`config.mk`:
```
export PLATFORM = asap7
export DESIGN_NAME = hazard_ctrl
export DESIGN_NICKNAME = d
export VERILOG_FILES = /design/src/rtl/mips_pkg.sv /design/src/rtl/hazard_stage_reg.sv /design/src/rtl/hazard_ctrl.sv
export SDC_FILE = /design/constraint.sdc
export NUM_CORES = 1
export LEC_CHECK = 0
export ABC_AREA = 1
export BUFFER_PORTS_ARGS = -buffer_cell BUFx2_ASAP7_75t_R
export CORE_MARGIN = 1
export CORE_UTILIZATION = 40
export CORNER = BC
export DETAILED_ROUTE_END_ITERATION = 7
export PLACE_DENSITY = 0.71
export SETUP_SLACK_MARGIN = 5.0
export SLEW_MARGIN = 20
export SYNTH_ARGS = -nofsm -noshare
export SYNTH_HDL_FRONTEND = slang
export SYNTH_SLANG_ARGS = --single-unit
```
`constraint.sdc`:
```
# times in ps, capacitances in fF
create_clock -name clk -period 205 [get_ports clk]
set_input_delay 41 -clock clk [delete_from_list [all_inputs] [get_ports clk]]
set_output_delay 41 -clock clk [all_outputs]
set_load 5 [all_outputs]
```
`src/rtl/mips_pkg.sv`:
```
// Shared types and encodings for the P7 hazard controller: stage shadow record,
// forward-select codes and the "operand not read" Tuse marker.
package mips_pkg;

  localparam int A_W = 5;
  localparam int T_W = 2;

  typedef logic [A_W-1:0] reg_addr_t;
  typedef logic [T_W-1:0] tnew_t;

  // D-stage forward selects
  localparam logic [1:0] FWD_D_GRF  = 2'd0;
  localparam logic [1:0] FWD_D_E    = 2'd1;
  localparam logic [1:0] FWD_D_M    = 2'd2;
  // E-stage forward selects
  localparam logic [1:0] FWD_E_NONE = 2'd0;
  localparam logic [1:0] FWD_E_M    = 2'd1;
  localparam logic [1:0] FWD_E_W    = 2'd2;

  localparam tnew_t TUSE_NONE = 2'd3;

  typedef struct packed {
    reg_addr_t a3;
    tnew_t     tnew;
    reg_addr_t rs;
    reg_addr_t rt;
  } stage_t;

  // A D-stage read depends on a stage's pending write to the same non-zero register.
  function automatic logic reads_hit(reg_addr_t addr, tnew_t tuse, reg_addr_t a3);
    return (addr != '0) && (tuse != TUSE_NONE) && (addr == a3);
  endfunction

endpackage

```
`src/rtl/hazard_stage_reg.sv`:
```
// One E/M/W shadow record: clears to a bubble on reset or clear, and can
// saturating-decrement Tnew as the record moves one stage down the pipe.
module hazard_stage_reg
  import mips_pkg::*;
(
  input  logic   clk,
  input  logic   reset,
  input  logic   clear,
  input  logic   dec,
  input  stage_t d,
  output stage_t q
);

  always_ff @(posedge clk or posedge reset) begin
    if (reset) begin
      q <= '0;
    end else if (clear) begin
      q <= '0;
    end else begin
      q <= d;
      // NOTE: the later non-blocking write to q.tnew overrides the field from the line above.
      if (dec && d.tnew != '0) q.tnew <= d.tnew - tnew_t'(1);
    end
  end

endmodule

```
`src/rtl/hazard_ctrl.sv`:
```
// Stall/forward controller for the 5-stage P7 pipeline: tracks E/M/W write targets
// and the HI/LO busy window, and derives stall plus D- and E-stage forward selects.
module hazard_ctrl
  import mips_pkg::*;
#(
  parameter int MULT_CYCLES = 5,
  parameter int DIV_CYCLES  = 10,
  parameter int CNT_W       = 4
) (
  input  logic       clk,
  input  logic       reset,
  input  logic       flush,
  input  logic [4:0] d_rs,
  input  logic [4:0] d_rt,
  input  logic [1:0] d_tuse_rs,
  input  logic [1:0] d_tuse_rt,
  input  logic [4:0] d_a3,
  input  logic [1:0] d_tnew,
  input  logic       d_md,
  input  logic       d_mult,
  input  logic       d_div,
  output logic       stall,
  output logic [1:0] fwd_rs_d,
  output logic [1:0] fwd_rt_d,
  output logic [1:0] fwd_rs_e,
  output logic [1:0] fwd_rt_e,
  output logic       md_busy
);

  stage_t e_q, m_q, w_q, d_rec, w_in;
  logic [CNT_W-1:0] md_cnt;
  logic e_md_start, md_issue, rs_late, rt_late;
  logic stage_unused;

  assign d_rec = '{a3: d_a3, tnew: d_tnew, rs: d_rs, rt: d_rt};
  assign w_in  = '{a3: m_q.a3, tnew: '0, rs: m_q.rs, rt: m_q.rt};
  assign stage_unused = ^{m_q.rs, m_q.rt, w_q.tnew, w_q.rs, w_q.rt};

  hazard_stage_reg u_stage_e (
    .clk(clk), .reset(reset), .clear(flush | stall), .dec(1'b0), .d(d_rec), .q(e_q)
  );
  hazard_stage_reg u_stage_m (
    .clk(clk), .reset(reset), .clear(flush), .dec(1'b1), .d(e_q), .q(m_q)
  );
  hazard_stage_reg u_stage_w (
    .clk(clk), .reset(reset), .clear(flush), .dec(1'b0), .d(w_in), .q(w_q)
  );

  function automatic logic read_late(reg_addr_t addr, tnew_t tuse, stage_t e, stage_t m);
    return (reads_hit(addr, tuse, e.a3) && e.tnew > tuse) ||
           (reads_hit(addr, tuse, m.a3) && m.tnew > tuse);
  endfunction

  // A matching E stage shadows M even when its result is not ready yet.
  function automatic logic [1:0] sel_d(reg_addr_t addr, tnew_t tuse, stage_t e, stage_t m);
    if (reads_hit(addr, tuse, e.a3)) return (e.tnew == '0) ? FWD_D_E : FWD_D_GRF;
    if (reads_hit(addr, tuse, m.a3) && m.tnew == '0) return FWD_D_M;
    return FWD_D_GRF;
  endfunction

  function automatic logic [1:0] sel_e(reg_addr_t addr, stage_t m, stage_t w);
    if (addr != '0 && addr == m.a3 && m.tnew == '0) return FWD_E_M;
    if (addr != '0 && addr == w.a3) return FWD_E_W;
    return FWD_E_NONE;
  endfunction

  assign rs_late  = read_late(d_rs, d_tuse_rs, e_q, m_q);
  assign rt_late  = read_late(d_rt, d_tuse_rt, e_q, m_q);
  assign md_busy  = (md_cnt != '0) | e_md_start;
  assign stall    = rs_late | rt_late | (d_md & md_busy);

  assign fwd_rs_d = sel_d(d_rs, d_tuse_rs, e_q, m_q);
  assign fwd_rt_d = sel_d(d_rt, d_tuse_rt, e_q, m_q);
  assign fwd_rs_e = sel_e(e_q.rs, m_q, w_q);
  assign fwd_rt_e = sel_e(e_q.rt, m_q, w_q);

  assign md_issue = (d_mult | d_div) & ~stall & ~flush;

  // The count holds while the mult/div sits in E, so busy spans that cycle plus the full latency.
  always_ff @(posedge clk or posedge reset) begin
    if (reset) begin
      md_cnt     <= '0;
      e_md_start <= 1'b0;
    end else begin
      e_md_start <= md_issue;
      if (md_issue)
        md_cnt <= d_div ? CNT_W'(DIV_CYCLES) : CNT_W'(MULT_CYCLES);
      else if (!e_md_start && md_cnt != '0)
        md_cnt <= md_cnt - CNT_W'(1);
    end
  end

endmodule
```
`asap7_excerpts/config.mk`:
```
# From asap7/config.mk (excerpt)
# The design's config.mk overrides what is set with ?=.
export DONT_USE_CELLS          = *x1p*_ASAP7* *xp*_ASAP7*
export DONT_USE_CELLS          += SDF* ICG*
export PLACE_DENSITY ?= 0.60
export MIN_ROUTING_LAYER       ?= M2
export MIN_CLK_ROUTING_LAYER   ?= M4
export MAX_ROUTING_LAYER       ?= M7
```
`asap7_excerpts/tech.lef`:
```
# From asap7/lef/asap7_tech_1x_201209.lef (excerpt)
LAYER M2
  TYPE ROUTING ;
  DIRECTION HORIZONTAL ;
  WIDTH 0.018 ;
  PITCH 0.045 0.036 ;
END M2
LAYER M3
  TYPE ROUTING ;
  DIRECTION VERTICAL ;
  PITCH 0.036 ;
  WIDTH 0.018 ;
END M3
LAYER M4
  TYPE ROUTING ;
  DIRECTION HORIZONTAL ;
  PITCH 0.048 ;
  WIDTH 0.024 ;
END M4
LAYER M5
  TYPE ROUTING ;
  DIRECTION VERTICAL ;
  PITCH 0.048 ;
  WIDTH 0.024 ;
END M5
LAYER M6
  TYPE ROUTING ;
  DIRECTION HORIZONTAL ;
  PITCH 0.064 ;
  WIDTH 0.032 ;
END M6
LAYER M7
  TYPE ROUTING ;
  DIRECTION VERTICAL ;
  PITCH 0.064 ;
  WIDTH 0.032 ;
  TYPE ROUTING ;
  DIRECTION VERTICAL ;
END M7
# From asap7/lef/asap7sc7p5t_28_R_1x_220121a.lef (excerpt)
SITE asap7sc7p5t
  CLASS CORE ;
  SIZE 0.054 BY 0.270 ;
END asap7sc7p5t
```
`asap7_excerpts/setRC.tcl`:
```
# From asap7/setRC.tcl (excerpt)
# kohm/um and fF/um, for estimates until the routed wires are extracted.
set_layer_rc -layer M2 -resistance 4.62311E-02 -capacitance 1.84542E-01
set_layer_rc -layer M3 -resistance 3.63251E-02 -capacitance 1.53955E-01
set_layer_rc -layer M4 -resistance 2.03083E-02 -capacitance 1.89434E-01
set_layer_rc -layer M5 -resistance 1.93005E-02 -capacitance 1.71593E-01
set_layer_rc -layer M6 -resistance 1.18619E-02 -capacitance 1.76146E-01
set_layer_rc -layer M7 -resistance 1.25311E-02 -capacitance 1.47030E-01
set_wire_rc -signal -resistance 3.23151E-02 -capacitance 1.73323E-01
set_wire_rc -clock -resistance 5.13971E-02 -capacitance 1.44549E-01
```
`asap7_excerpts/cells.lib`:
```
/* Excerpt of the cell library that the flow read, with its values unchanged. Cells: for some kinds
   of gate, the type with the most instances after synthesis (run 1). Some cells of the worst setup
   path after layout (run 1) are included. Delay tables are given for some arcs of that path. The
   other tables are samples, cut to their first index points. Units and nominal conditions, the same
   in each file, are given once. Other cells, attributes and tables are omitted. */
/* asap7/lib/NLDM/asap7sc7p5t_INVBUF_RVT_FF_nldm_220122.lib.gz */
library (asap7sc7p5t_INVBUF_RVT_FF_nldm_211120) {
  delay_model : table_lookup;
  capacitive_load_unit (1,ff);
  leakage_power_unit : "1pW";
  time_unit : "1ps";
  voltage_unit : "1V";
  input_threshold_pct_fall : 50;
  input_threshold_pct_rise : 50;
  nom_temperature : 0;
  nom_voltage : 0.77;
  output_threshold_pct_fall : 50;
  output_threshold_pct_rise : 50;
  slew_lower_threshold_pct_fall : 10;
  slew_lower_threshold_pct_rise : 10;
  slew_upper_threshold_pct_fall : 90;
  slew_upper_threshold_pct_rise : 90;
  operating_conditions (PVT_0P77V_0C) {
    process : 1;
    temperature : 0;
    voltage : 0.77;
  }
  lu_table_template (delay_template_7x7_x1) {
    variable_1 : input_net_transition;
    variable_2 : total_output_net_capacitance;
  }
  cell (BUFx3_ASAP7_75t_R) {
    area : 0.08748;
    pin (Y) {
      direction : output;
      function : "A";
      timing () {
        related_pin : "A";
        timing_sense : positive_unate;
        timing_type : combinational;
        cell_rise (delay_template_7x7_x1) {
          index_1 ("5, 10, 20, 40, 80, 160, 320");
          index_2 ("1.44, 2.88, 5.76, 11.52, 23.04, 46.08, 92.16");
          values ( \
            "11.5991, 13.2707, 16.1685, 21.4832, 31.7658, 52.1587, 92.8633", \
            "13.1278, 14.7776, 17.6644, 22.9715, 33.2555, 53.6453, 94.3518", \
            "15.8255, 17.495, 20.3944, 25.6585, 35.9459, 56.3511, 97.0527", \
            "19.397, 21.1285, 24.0605, 29.4169, 39.6587, 60.0748, 100.767", \
            "24.01, 25.8579, 28.8689, 34.2457, 44.549, 64.9698, 105.804", \
            "29.7434, 31.8028, 35.0564, 40.4207, 50.6544, 71.1613, 111.883", \
            "36.184, 38.5544, 42.1955, 48.0169, 58.3653, 78.6883, 119.356" \
          );
        }
      }
    }
    pin (A) {
      direction : input;
      capacitance : 0.693513;
    }
  }
}
/* asap7/lib/NLDM/asap7sc7p5t_SIMPLE_RVT_FF_nldm_211120.lib.gz */
library (asap7sc7p5t_SIMPLE_RVT_FF_nldm_250407) {
  power_lut_template (power_template_7x7) {
    variable_1 : input_transition_time;
    variable_2 : total_output_net_capacitance;
  }
  cell (AND2x2_ASAP7_75t_R) {
    area : 0.08748;
    cell_leakage_power : 91.3895;
    leakage_power () {
      value : 91.3895;
    }
    pin (Y) {
      direction : output;
      function : "(A * B)";
    }
    pin (A) {
      direction : input;
      capacitance : 0.565527;
    }
    pin (B) {
      direction : input;
      capacitance : 0.577011;
    }
  }
  cell (NOR2x1_ASAP7_75t_R) {
    area : 0.08748;
    cell_leakage_power : 45.8729;
    leakage_power () {
      value : 45.8729;
    }
    pin (Y) {
      direction : output;
      function : "(!A * !B)";
    }
    pin (A) {
      direction : input;
      capacitance : 1.08944;
    }
    pin (B) {
      direction : input;
      capacitance : 1.10419;
    }
  }
  cell (XNOR2x2_ASAP7_75t_R) {
    area : 0.16038;
    cell_leakage_power : 154.365;
    leakage_power () {
      value : 154.365;
    }
    pin (Y) {
      direction : output;
      function : "(A * B) + (!A * !B)";
      internal_power () {
        related_pin : "B";
        rise_power (power_template_7x7) {
          index_1 ("5, 10, 20");
          index_2 ("1.44, 2.88");
          values ( \
            "1.28126, 1.30148", \
            "1.26902, 1.28803", \
            "1.2616, 1.28099" \
          );
        }
      }
    }
    pin (A) {
      direction : input;
      capacitance : 1.08224;
    }
    pin (B) {
      direction : input;
      capacitance : 1.01434;
    }
  }
}
/* asap7/lib/NLDM/asap7sc7p5t_SEQ_RVT_FF_nldm_220123.lib */
library (asap7sc7p5t_SEQ_RVT_FF_nldm_220123) {
  lu_table_template (delay_template_7x7) {
    variable_1 : input_net_transition;
    variable_2 : total_output_net_capacitance;
  }
  power_lut_template (passive_power_template_7x1) {
    variable_1 : input_transition_time;
  }
  cell (DFFASRHQNx1_ASAP7_75t_R) {
    area : 0.37908;
    leakage_power () {
      value : 190.671;
    }
    pin (QN) {
      direction : output;
      function : "IQN";
      timing () {
        related_pin : "CLK";
        timing_sense : non_unate;
        timing_type : rising_edge;
        cell_fall (delay_template_7x7) {
          index_1 ("5, 10, 20, 40, 80, 160, 320");
          index_2 ("0.72, 1.44, 2.88, 5.76, 11.52, 23.04, 46.08");
          values ( \
            "36.5224, 40.4407, 46.7566, 56.3899, 71.9257, 99.6584, 153.253", \
            "38.0546, 41.9779, 48.2945, 57.9249, 73.4601, 101.169, 154.744", \
            "40.8568, 44.7739, 51.0991, 60.73, 76.2625, 103.966, 157.508", \
            "45.0069, 48.9207, 55.2367, 64.8754, 80.4174, 108.155, 161.747", \
            "50.5199, 54.4289, 60.7485, 70.3828, 85.9414, 113.695, 167.257", \
            "57.7569, 61.6462, 67.9493, 77.5765, 93.1119, 120.851, 174.49", \
            "66.8251, 70.6945, 76.9778, 86.5942, 102.135, 129.85, 183.41" \
          );
        }
      }
    }
    pin (CLK) {
      direction : input;
      capacitance : 0.503152;
      internal_power () {
        when : "(!D * !RESETN * !SETN * !QN)";
        rise_power (passive_power_template_7x1) {
          index_1 ("5, 10, 20");
          values ( \
            "0.3345, 0.32966, 0.324972" \
          );
        }
      }
    }
    pin (D) {
      direction : input;
      capacitance : 0.623429;
    }
    pin (RESETN) {
      direction : input;
      capacitance : 0.802909;
    }
    pin (SETN) {
      direction : input;
      capacitance : 1.16446;
    }
    ff (IQN,IQNN) {
      clear : "!SETN";
      clocked_on : "CLK";
      next_state : "!D";
      preset : "!RESETN";
    }
  }
}
```
# == Yosys cells after proc, flatten, opt, wreduce, memory -nomap -nowiden ==
# Index checks and enable logic that the tools add are counted.
# totals
ff_bits,44
in_bits,27
output_inout_bits,10
# op_classes
n_addsub,2
n_lt_le_gt_ge,4
n_eq_ne,10
n_mux,36
bitwise,10
n_reduce_logical,31
# ops
op,n
2-to-1 mux 17 bit,3
== test 5 bit,8
2-to-1 mux 2 bit,17
nonzero test 5 bit,4
logical AND 1 bit,19
2-to-1 mux 1 bit,13
2-to-1 mux 4 bit,3
greater-than comparator 2 bit,4
OR 1 bit,5
zero test 2 bit,2
inequality test 2 bit (second input constant),2
nonzero test 2 bit,2
nonzero test 4 bit,1
subtractor 4 x 1 -> 4 bit (second input constant),1
bitwise AND 1 bit,3
logical OR 1 bit,2
inverter 1 bit,2
subtractor 2 x 1 -> 2 bit (second input constant),1
zero test 1 bit,1

# == Logic depth before layout (Yosys ltp) ==
# Gate-level depths: netlist (run 1).
# logic_depth
ltp_word,11
mapped_depth,12
depth_no_buf,12

# == Hierarchy ==
# A second synthesis (run 1) with hierarchy kept.
# hier_totals
hier_cells,355
hier_area_um2,50.972
# by_module_without_submodules
module,instances,cells_each,area_each_um2,seq_area_each_um2
hazard_stage_reg (u_stage_m ...),2,61,10.221,6.444
hazard_ctrl,1,174,20.397,1.895
hazard_stage_reg (u_stage_e),1,59,10.133,6.444

# == Worst setup path after synthesis (run 1) ==
# OpenSTA, ideal clock, no wires.
# synth_path
path_type,register to register
from,register md_cnt[0]
to,register md_cnt[1]
setup_time_ps,14.9
t_arrival_ps,211.9
t_required_ps,190.1
path_slack_ps,-21.8
path_stages_with_launch,12
path_buffers,0
synth_period_minus_slack_ps,226.8
cell_sequence,DFFASRHQNx1 -> NAND2x2 -> NOR2x1 -> AND2x2 -> AOI21x1 -> INVx1 -> OAI21x1 -> NOR2x2 -> NAND3x2 -> OAI21x1 -> OR2x2 -> NAND2x2
# synth_between
elab_chain_cells,8
# synth_rtl
item,line_no,source
"start, declared",hazard_ctrl.sv:31,logic [CNT_W-1:0] md_cnt;
"start signal, assigned",hazard_ctrl.sv:87,md_cnt <= d_div ? CNT_W'(DIV_CYCLES) : CNT_W'(MULT_CYCLES);
"start signal, assigned",hazard_ctrl.sv:89,md_cnt <= md_cnt - CNT_W'(1);
nonzero test 4 bit,"hazard_ctrl.sv:69, hazard_ctrl.sv:88",
OR 1 bit,hazard_ctrl.sv:69,assign md_busy = (md_cnt != '0) | e_md_start;
bitwise AND 1 bit,hazard_ctrl.sv:70,assign stall = rs_late | rt_late | (d_md & md_busy);
OR 1 bit,hazard_ctrl.sv:70,
inverter 1 bit,hazard_ctrl.sv:77,assign md_issue = (d_mult | d_div) & ~stall & ~flush;
bitwise AND 1 bit (2 in a row),hazard_ctrl.sv:77,
2-to-1 mux 4 bit / nonzero test 2 bit (equally long branches),-,
# Several ways; a longest one is shown, not always the timed one. The select of a mux whose other input is x is not followed.
# A chain may end at the register's enable or synchronous reset.

# == Final worst setup path (run 1) ==
# layout_path
from,register u_stage_e.q[14] (netlist bit)
to,output fwd_rt_d[1]
# layout_between
elab_chain_cells,4
# layout_rtl
item,line_no,source
"start, declared",hazard_stage_reg.sv:11,output stage_t q
== test 5 bit,mips_pkg.sv:31,return (addr != '0) && (tuse != TUSE_NONE) && (addr == a3);
logical AND 1 bit,mips_pkg.sv:31,
2-to-1 mux 1 bit,hazard_ctrl.sv:56,"if (reads_hit(addr, tuse, e.a3)) return (e.tnew == '0) ? FWD_D_E : FWD_D_GRF;"
2-to-1 mux 2 bit,hazard_ctrl.sv:57,"if (reads_hit(addr, tuse, m.a3) && m.tnew == '0) return FWD_D_M;"
"end, declared",hazard_ctrl.sv:24,"output logic [1:0] fwd_rt_d,"
# No other way between the ends.

# == The excerpt's cells in the synthesized netlist (run 1) ==
# synth_cell_usage
lib_cell,n,area_um2
DFFASRHQNx1,34,12.889
NOR2x1,27,2.362
AND2x2,23,2.012
XNOR2x2,22,3.528
BUFx3,1,0.087
types not in the excerpt (29),124,13.866
all cells,231,34.744

# == Worst setup path after layout (run 1), arc by arc ==
# Loads are pin plus wire capacitance. Wire resistance can move a delay away from a plain table lookup.
# layout_path_start
path_type,register to output
launch_clk_at_ps,36.3
# layout_arcs
lib_cell,arc,edges,wire_delay_in_ps,input_slew_ps,output_load_fF,arc_delay_ps,t_out_ps
DFFASRHQNx1,CLK->QN,rise->fall,0.0,21.8,4.89,57.8,94.1
XOR2x1,A->Y,fall->fall,0.7,38.8,0.75,22.8,117.6
AND3x1,C->Y,fall->fall,0.1,12.9,2.42,18.1,135.8
NAND3x1,A->Y,fall->rise,0.4,14.9,2.06,14.0,150.2
BUFx3,A->Y,rise->rise,0.2,22.9,1.58,16.5,166.9
BUFx3,A->Y,rise->rise,0.1,7.0,0.89,11.6,178.5
AND4x1,A->Y,rise->rise,0.1,5.2,0.90,19.8,198.4
BUFx3,A->Y,rise->rise,0.1,11.3,5.10,17.1,215.6
# layout_path_end
t_arrival_ps,216.1
t_required_ps,164.0
path_slack_ps,-52.1

==> results of run 1 <==
[where the power goes]
group	switching, mW	internal (mW)
clock network	0.0820	0.0985
logic	0.246	0.279
registers	0.0312	0.210
total	0.359	0.587
[layout make-up]
| cell class | count | area share |
|---|---|---|
| Multi-Input combinational cell | 166 | 0.458 |
| Clock buffer | 7 | 0.0174 |
| Tie cell | 34 | 0.0312 |
| Tap cell | 68 | 0.0416 |
| Inverter | 25 | 0.0241 |
| Timing Repair Buffer | 85 | 0.158 |
| Sequential cell | 34 | 0.270 |
[worst max-delay path: stages, from the launching register on]
cell         delay, ps
DFFASRHQNx1         58
XOR2x1              23
AND3x1              18
NAND3x1             14
BUFx3               16
BUFx3               12
AND4x1              20
BUFx3               17
[sequential cells by signal, summed over array words and instances, names as in the netlist]
| signal | cells |
|---|---|
| e_md_start | 1 |
| u_stage_e.q | 17 |
| md_cnt | 4 |
| u_stage_w.q | 5 |
| u_stage_m.q | 7 |
[what timing repair did]
action,in CTS,in global routing
gates cloned,1,0
pin swaps,20,22
setup buffers,7,9
endpoints found under the hold margin,0,0
gates resized for setup,43,3
endpoints found under the setup margin,31,32
[stage by stage]
| stage | hold slack (ps) | TNS [ps] | setup WS, ps | instances | area, sq um |
|---|---|---|---|---|---|
| CTS | 10.8 | -842 | -55.2 | 412 | 46.9 |
| detailed placement | 49.0 | -546 | -29.4 | 397 | 43.5 |
| global placement | 49.2 | -534 | -25.5 | 397 | 43.5 |
| finish | 13.3 | -833 | -52.1 | 419 | 47.7 |
| floorplan | 42.5 | -79.2 | -19.8 | 264 | 36.4 |
| global route | 9.85 | -1043 | -60.2 | 419 | 47.7 |
[worst max-delay path by stage]
stage,slack (ps),end,cells past startpoint
floorplan,-20,md_cnt[0],12
global placement,-26,md_cnt[2],11
detailed placement,-29,md_cnt[2],12
CTS,-55,stall,9
global route,-60,stall,8
finish,-52,fwd_rt_d[1],7
[logic make-up (layout without fill, tap and decap cells)]
group / count (synthesis) / count (layout) / share of synthesized area
flops: 34 / 34 / 0.371
compound gates: 21 / 21 / 0.0718
other cells: 1 / 34 / 0.00126
simple gates: 101 / 101 / 0.307
buf+inv: 30 / 117 / 0.0470
fa+ha+maj: 4 / 4 / 0.0151
xor+xnor: 40 / 40 / 0.187
[cells in the final DEF, fill, tap and decap left out, types with 2 or more instances in the layout]
master,instances
BUFx3,51
DFFASRHQNx1,34
TIEHIx1,34
BUFx2,31
NOR2x1,26
XNOR2x2,22
INVx1,21
AND2x4,17
XOR2x2,12
NAND2x1,9
AOI21x1,9
BUFx6f,8
NAND2x2,7
OAI21x1,7
AND2x2,6
AND3x1,6
XOR2x1,5
NOR3x1,5
OR2x2,4
MAJx2,4
INVx2,4
NOR2x2,4
NAND3x1,4
AND4x1,3
NAND3x2,2
AND5x2,2
AND5x1,2
BUFx12,2
[routing by layer]
metal,wire [um],track usage
M5,32,0.0280
M3,369,0.159
M6,0,0
M2,210,0.120
M7,0,0
M4,36,0.0173
==> results.ini, run 1 <==
[outcome]
status=finished with violations
failed_checks=negative setup slack

[sta]
setup_slack_ps=-52.1
rsz0062_at_grt=yes
finalCritPeriodShare=1.25
worstMarginPinSlew_ps=97.3
finClkSkew_ps=3.40
finalHoldViolations=0
slew_headroom=0.696
max_freq_mhz=3890
period_needed_ps=257
setup_viol=31
slew_violations=0

[cts]
path_clk_slew_ps=22
clk_latency_ps=38
clock-sinks=34
cts_buffers=5
cts_max_level=2
clockBufferDepth=2
root_buffer=BUFx2
cts_tree=built
postCtsHoldBufs=0

[die]
initial_utilization=0.407
fp.dieH_um=11.3
boundaryPins=37
rows=34
coreArea_sq_um=85.3
dieArea_sq_um=128
die_w_um=11.3

[routing]
drtIter0Drc=22
ant_nets=0
vias=2323
wirelength_um=648
drcViolationCount=0
viasPerCell=5.54
routedWlPerCell_um=1.55
firstDrtPassIters=2

[final_layout]
final_net_count=378
num_antenna_cells=0
finish.utilization=0.560
fillers=429
layout-drive-gt1-share=0.516
ff_latch_area_sq_um=12.9
multi_input_area_sq_um=21.9
area_growth_pct=37.3

[critical_path]
crit_required_ps=164
cp.arrival_ps=216
setup.worst_path.start=u_stage_e.q[14]
endpoint_kind=output pin
reg2reg_from=u_stage_m.q[13]
reg2reg_setup_slack_ps=-37
r2r-end=md_cnt[0]
r2r_cells=12
path_class=reg -> out
start_kind=register
cp_max_fo=3

[placement]
hpwl_um=539
port_buffers=36
routabilityCongestion=0.517

[yosys]
yosysSeqAreaShare=0.371
syn_inst=231
async_flop_share=1.00
yosysTopAreaCell=DFFASRHQNx1
syn_avg_cell_area_sq_um=0.150
yosysUniqueCellTypes=34
ys_warn_count=1
ys_top_cells_by_count=34 x DFFASRHQNx1, 27 x NOR2x1, 23 x AND2x2
synth_area_sq_um=34.7
synth_top_flop_cell=DFFASRHQNx1
synth_top_area_frac=0.371
synth_area_leaders=DFFASRHQNx1 37%, XNOR2x2 10%, NOR2x1 6.8%
ys_ff_latch=34
synth.most_common_cell=DFFASRHQNx1

[pwr]
power_mw=0.946
ir_drop_v=0.00498
p_leak_nw=29.3
powerDensity_nw_per_um2=19800

[job]
maxCapViolCount=0

[min_path]
min_path_type=in -> reg
hold_start=d_a3[3]
holdPathStages=2
hold_end=u_stage_e.q[15]

[grt]
grt_first_pass_wirelength_um=1060
grt_pass1_vias=2356
grt_max_degree=21
grtUsageTotal=0.0673
grt.overflow.total=0

Note: power is estimated with default switching activity, not from simulation.
==> run 2, diff against run 1 <==
CTS_CLUSTER_SIZE = 16   (was not set)
MAX_ROUTING_LAYER = M5   (was not set)
==> run 2 against run 1 <==
  * The flow still finishes with violations (negative setup slack)
  * Total power down 5.1%
  * Sequential share of layout area up 0.46 points
  * Critical path depth up 1
  * Die area unchanged
  * Combinational power down 1%
  * Cell count down 0.95%
  * Core utilization down 0.94 points
  * Largest cell class unchanged
==> results.ini, run 2 (synthesis gave the netlist of run 1 again) <==
[min_path]
hold_start=d_a3[3]
min_path_type=in -> reg
holdPathStages=2  ; unchanged
hold_end=u_stage_e.q[15]

[pwr]
powerDensity_nw_per_um2=19100  ; -3.5%
power_frac_clock=0.154  ; -0.037
power_frac_comb=0.578  ; +0.024
seqPwrFrac=0.268  ; +0.013
p_switching_mw=0.369  ; +3.0%
p_int_mw=0.528  ; -10%
ir_drop_v=0.00484  ; -2.8%
p_sw_frac=0.412  ; +0.0324
p_leak_nw=28.4  ; -3.2%

[routing]
viasPerCell=5.60  ; +1.0%
routedWlPerCell_um=1.56  ; +1.1%
drtIter0Drc=13  ; -41%
firstDrtPassIters=3  ; +1
vias=2324  ; +0.043%
drcViolationCount=0  ; unchanged
wirelength_um=649  ; +0.15%
ant_nets=0  ; unchanged

[critical_path]
r2r_cells=13  ; +1
crit_required_ps=164  ; about the same
cp.arrival_ps=222  ; +6 ps
start_kind=register
slowest_delay_ps=57  ; about the same
endpoint_kind=output pin
path_class=reg -> out
cp_slowest_cell=DFFASRHQNx1
reg2reg_setup_slack_ps=-33  ; +5 ps
path_cells=XNOR2x2, NOR2x1, NAND3x1, NOR2x1, NOR2x2, BUFx3, NAND2x1, BUFx3
cp_top_family=simple AND/OR/NAND/NOR gates
path_buf_inv=2  ; -1
reg2reg_from=md_cnt[1]
r2r-end=md_cnt[0]
cp_max_fo=3  ; unchanged

[cts]
cts_max_level=2  ; unchanged
clk_latency_ps=40  ; +2 ps
clockBufferDepth=2  ; unchanged
cts_buffers=5  ; unchanged
path_clk_slew_ps=26  ; +4 ps
cts_tree=built
root_buffer=BUFx2
postCtsHoldBufs=0  ; unchanged
clock-sinks=34  ; unchanged

[final_layout]
area_growth_pct=35.0
final_net_count=373  ; -1.3%
largest_reg_flops=17  ; unchanged
mostFrequentLayoutCell=BUFx3
final_cells=415  ; -0.95%
largestRegisters=u_stage_e.q: 17 flops, u_stage_m.q: 7 flops, u_stage_w.q: 5 flops
finish.utilization=0.550  ; -0.00940
layout-drive-gt1-share=0.510  ; -0.00558
largest-register=u_stage_e.q
num_antenna_cells=0  ; unchanged
layout_common_cells=48 x BUFx3, 34 x DFFASRHQNx1, 34 x TIEHIx1

[die]
fp.dieH_um=11.3  ; unchanged
coreArea_sq_um=85.3  ; unchanged
rows=34  ; unchanged
boundaryPins=37  ; unchanged
initial_utilization=0.407  ; unchanged
die_w_um=11.3  ; unchanged
dieArea_sq_um=128  ; unchanged

[grt]
grt_pass1_vias=2395  ; +1.7%
grt.overflow.total=0  ; unchanged
grtUsageTotal=0.0878  ; +0.0206
grt_first_pass_wirelength_um=1090  ; +2.1%
grt_max_degree=35  ; +67%

[placement]
dp_cells=396  ; -0.25%
port_buffers=36  ; unchanged
pre_cts_ws_ps=-29.0  ; +0.381 ps
routabilityCongestion=0.581  ; +12%
hpwl_um=519  ; -3.7%

[outcome]
status=finished with violations
failed_checks=negative setup slack

[sta]
setup_viol=32  ; +3.2%
worstMarginPinSlew_ps=82.0  ; -15.3 ps
finalHoldViolations=0  ; unchanged
setup_slack_ps=-57.7  ; -5.68 ps
holdWs_ps=9.42  ; -3.92 ps
finClkSkew_ps=4.05  ; +0.653 ps
slew_headroom=0.744  ; +0.0477
finalCritPeriodShare=1.28  ; +0.0277
period_needed_ps=263  ; +5.68 ps
slew_violations=0  ; unchanged
max_freq_mhz=3810  ; -2.2%
rsz0062_at_grt=yes

[job]
maxCapViolCount=0  ; unchanged

run 2: cell count changes in the layout (fill, tap and decap cells not counted), sizes merged:
| cell | change |
|---|---|
| INV | +3 |
| BUF | -7 |
run 2: worst max path at each step:
stage	start	endpoint	slack [ps]	cells after the start
3_5_place_dp	d_rs[0]	md_cnt[0]	-29	11
5_1_grt	md_cnt[1]	stall	-65	10
4_1_cts	u_stage_e.q[16]	stall	-61	8
6_report	u_stage_e.q[13]	stall	-58	8
2_1_floorplan	md_cnt[1]	md_cnt[0]	-20	12
3_3_place_gp	d_rs[0]	md_cnt[2]	-27	11
run 2: final cells by class:
cell class,instances,area (sq um)
inverter,25,1.15
clock buffer,5,0.365
tap,68,1.98
multi-input combinational,166,21.8
tie,34,1.49
timing repair buffer,80,6.97
clock inverter,3,0.248
fill,456,38.3
sequential,34,12.9
run 2: per-stage QoR:
step,setup TNS [ps],instance area (sq um),power (mW)
2_1_floorplan,-79.2,36.4,0.593
3_3_place_gp,-522,43.4,0.702
3_5_place_dp,-546,43.4,0.708
4_1_cts,-914,46.2,0.878
5_1_grt,-1091,46.9,0.931
6_report,-917,46.9,0.898
run 2: what timing repair did:
action,in CTS,in global routing
setup buffers,5,6
cloned,1,0
gates resized for setup,41,5
pin swaps,12,33
setup endpoints to repair,31,31
run 2: power groups by stage:
| stage | logic [mW] | clock network (mW) | registers [mW] |
|---|---|---|---|
| floorplan | 0.344 | 0 | 0.249 |
| global route | 0.540 | 0.148 | 0.243 |
| CTS | 0.495 | 0.141 | 0.241 |
| finish | 0.518 | 0.138 | 0.241 |
| detailed placement | 0.461 | 0 | 0.247 |
| global placement | 0.456 | 0 | 0.246 |
run 2: per-layer routing:
| layer | track usage | share of wire | vias to the layer above | wire length (um) |
|---|---|---|---|---|
| M5 | 0.0247 | 0.051 | 0 | 33 |
| M6 | - | 0 | 0 | 0 |
| M3 | 0.157 | 0.56 | 102 | 363 |
| M4 | 0.0157 | 0.051 | 37 | 33 |
| M1 | - | - | 916 | - |
| M7 | - | 0 | - | 0 |
| M2 | 0.127 | 0.34 | 1269 | 218 |
==> run 3, diff against run 2 <==
clock period = 225 ps   (was 205 ps; I/O delays follow)
==> run 3 against run 2 <==
  * Sequential power is 8.3% lower
  * Final area is 1.5% lower
  * Flip-flop and latch count stayed put
  * Cell count is 0.96% lower
  * Largest cell class unchanged
  * Clock power is 10% lower
  * The run still ends with negative setup slack unresolved
==> results.ini, run 3 (synthesis gave the netlist of run 1 again) <==
[die]
boundaryPins=37  ; unchanged
initial_utilization=0.407  ; unchanged
rows=34  ; unchanged
fp.dieH_um=11.3  ; unchanged
coreArea_sq_um=85.3  ; unchanged
die_w_um=11.3  ; unchanged
dieArea_sq_um=128  ; unchanged

[critical_path]
cp_max_fo=3  ; unchanged
reg2reg_from=u_stage_e.q[14]
endpoint=fwd_rt_d[1]
reg2reg_setup_slack_ps=-26  ; +7 ps
cp.arrival_ps=208  ; -14 ps
r2r_cells=11  ; -2
start_kind=register
setup.worst_path.start=u_stage_e.q[14]
r2r-end=md_cnt[3]
path_class=reg -> out
crit_required_ps=180  ; +16 ps
endpoint_kind=output pin

[sta]
setup_viol=23  ; -28%
finalHoldViolations=0  ; unchanged
finalCritPeriodShare=1.12
slew_headroom=0.661  ; -0.0825
slew_violations=0  ; unchanged
max_freq_mhz=3950
rsz0062_at_grt=yes
worstMarginPinSlew_ps=108  ; +26.4 ps
period_needed_ps=253
finClkSkew_ps=4.27  ; +0.216 ps
setup_slack_ps=-28.0  ; +29.7 ps

[placement]
pre_cts_ws_ps=-13.8  ; +15.2 ps
port_buffers=36  ; unchanged
hpwl_um=527  ; +1.5%
routabilityCongestion=0.584  ; +0.62%

[pwr]
power_frac_comb=0.556  ; -0.022
p_int_mw=0.455  ; -14%
seqPwrFrac=0.285  ; +0.017
power_frac_clock=0.159  ; +0.005
p_sw_frac=0.413  ; +0.00181
p_leak_nw=28.0  ; -1.4%
p_switching_mw=0.321  ; -13%
powerDensity_nw_per_um2=16800  ; -12%
ir_drop_v=0.00480  ; -0.78%
power_mw=0.776  ; -13%

[grt]
grt_max_degree=19  ; -46%
grt.overflow.total=0  ; unchanged
grt_first_pass_wirelength_um=1060  ; -2.8%
grt_pass1_vias=2330  ; -2.7%
grtUsageTotal=0.0866  ; -0.00123

[final_layout]
final_net_count=369  ; -1.1%
num_antenna_cells=0  ; unchanged
area_growth_pct=33.0
largest-register=u_stage_e.q
largest_reg_flops=17  ; unchanged
largestRegisters=u_stage_e.q: 17 flops, u_stage_m.q: 7 flops, u_stage_w.q: 5 flops
layout_common_cells=43 x BUFx3, 34 x DFFASRHQNx1, 34 x TIEHIx1
mostFrequentLayoutCell=BUFx3
finish.utilization=0.542  ; -0.00821
layout-drive-gt1-share=0.490  ; -0.0203

[cts]
clk_latency_ps=40  ; about the same
postCtsHoldBufs=0  ; unchanged
cts_buffers=5  ; unchanged
cts_tree=built
clockBufferDepth=2  ; unchanged
clock-sinks=34  ; unchanged
path_clk_slew_ps=26  ; about the same
cts_max_level=2  ; unchanged
root_buffer=BUFx2

[routing]
drcViolationCount=0  ; unchanged
drtIter0Drc=11  ; -2
ant_nets=0  ; unchanged
wirelength_um=632  ; -2.6%
vias=2256  ; -2.9%
firstDrtPassIters=2  ; -1
viasPerCell=5.49  ; -2.0%
routedWlPerCell_um=1.54  ; -1.7%

[min_path]
hold_start=d_a3[4]
min_path_type=in -> reg
holdPathStages=2  ; unchanged

[outcome]
failed_checks=negative setup slack
status=finished with violations

[job]
maxCapViolCount=0  ; unchanged

[run 3: cell count changes in the layout (fill, tap and decap cells not counted), sizes merged]
cell	delta
BUF	-4
[run 3: how the worst min path moves through the flow]
stage / endpoint / slack (ps)
floorplan: u_stage_m.q[12] / 46
global placement: u_stage_m.q[12] / 50
detailed placement: u_stage_m.q[15] / 50
CTS: u_stage_e.q[10] / 12
global route: u_stage_e.q[10] / 10
finish: u_stage_e.q[16] / 13
[run 3: per-layer routing]
layer | share of wire | routed length, um | track usage
M7 | 0 | 0 | -
M6 | 0 | 0 | -
M5 | 0.049 | 31 | 0.0253
M4 | 0.059 | 37 | 0.0196
M3 | 0.57 | 363 | 0.159
M2 | 0.32 | 200 | 0.116
[run 3: worst max-delay path, cell delays in order, from the launching register on]
cell and delay, ps:
DFFASRHQNx1 59, XOR2x1 23, AND3x1 17, NAND3x1 16, BUFx3 16, AND4x1 20
BUFx3 17
[run 3: timing repair]
| item | CTS | global route |
|---|---|---|
| cloned | 1 | 0 |
| setup buffers | 13 | 7 |
| setup endpoints to repair | 24 | 30 |
| gates resized for setup | 30 | 10 |
| pin swaps | 18 | 17 |
[run 3: final cells by class]
class,count,area (sq um)
fill,446,39.0
multi-input combinational,166,21.5
sequential,34,12.9
timing repair buffer,76,6.60
tap,68,1.98
tie,34,1.49
inverter,25,1.15
clock buffer,5,0.365
clock inverter,3,0.248
[run 3: power by group through the flow]
stage                     clock [mW]  sequential [mW]  combinational (mW)
after detailed placement           0            0.227               0.389
after global routing           0.133            0.223               0.450
after CTS                      0.126            0.222               0.426
after global placement             0            0.227               0.385
after floorplan                    0            0.227               0.311
final                          0.124            0.221               0.431
[run 3: through the flow]
stage	TNS, ps	instance area [sq um]	hold WS, ps	cells
floorplan	0	36.2	46.4	264
global placement	-134	42.5	49.5	387
detailed placement	-160	42.5	49.7	387
CTS	-351	45.6	12.3	409
global route	-463	46.2	10.3	411
finish	-321	46.2	12.6	411
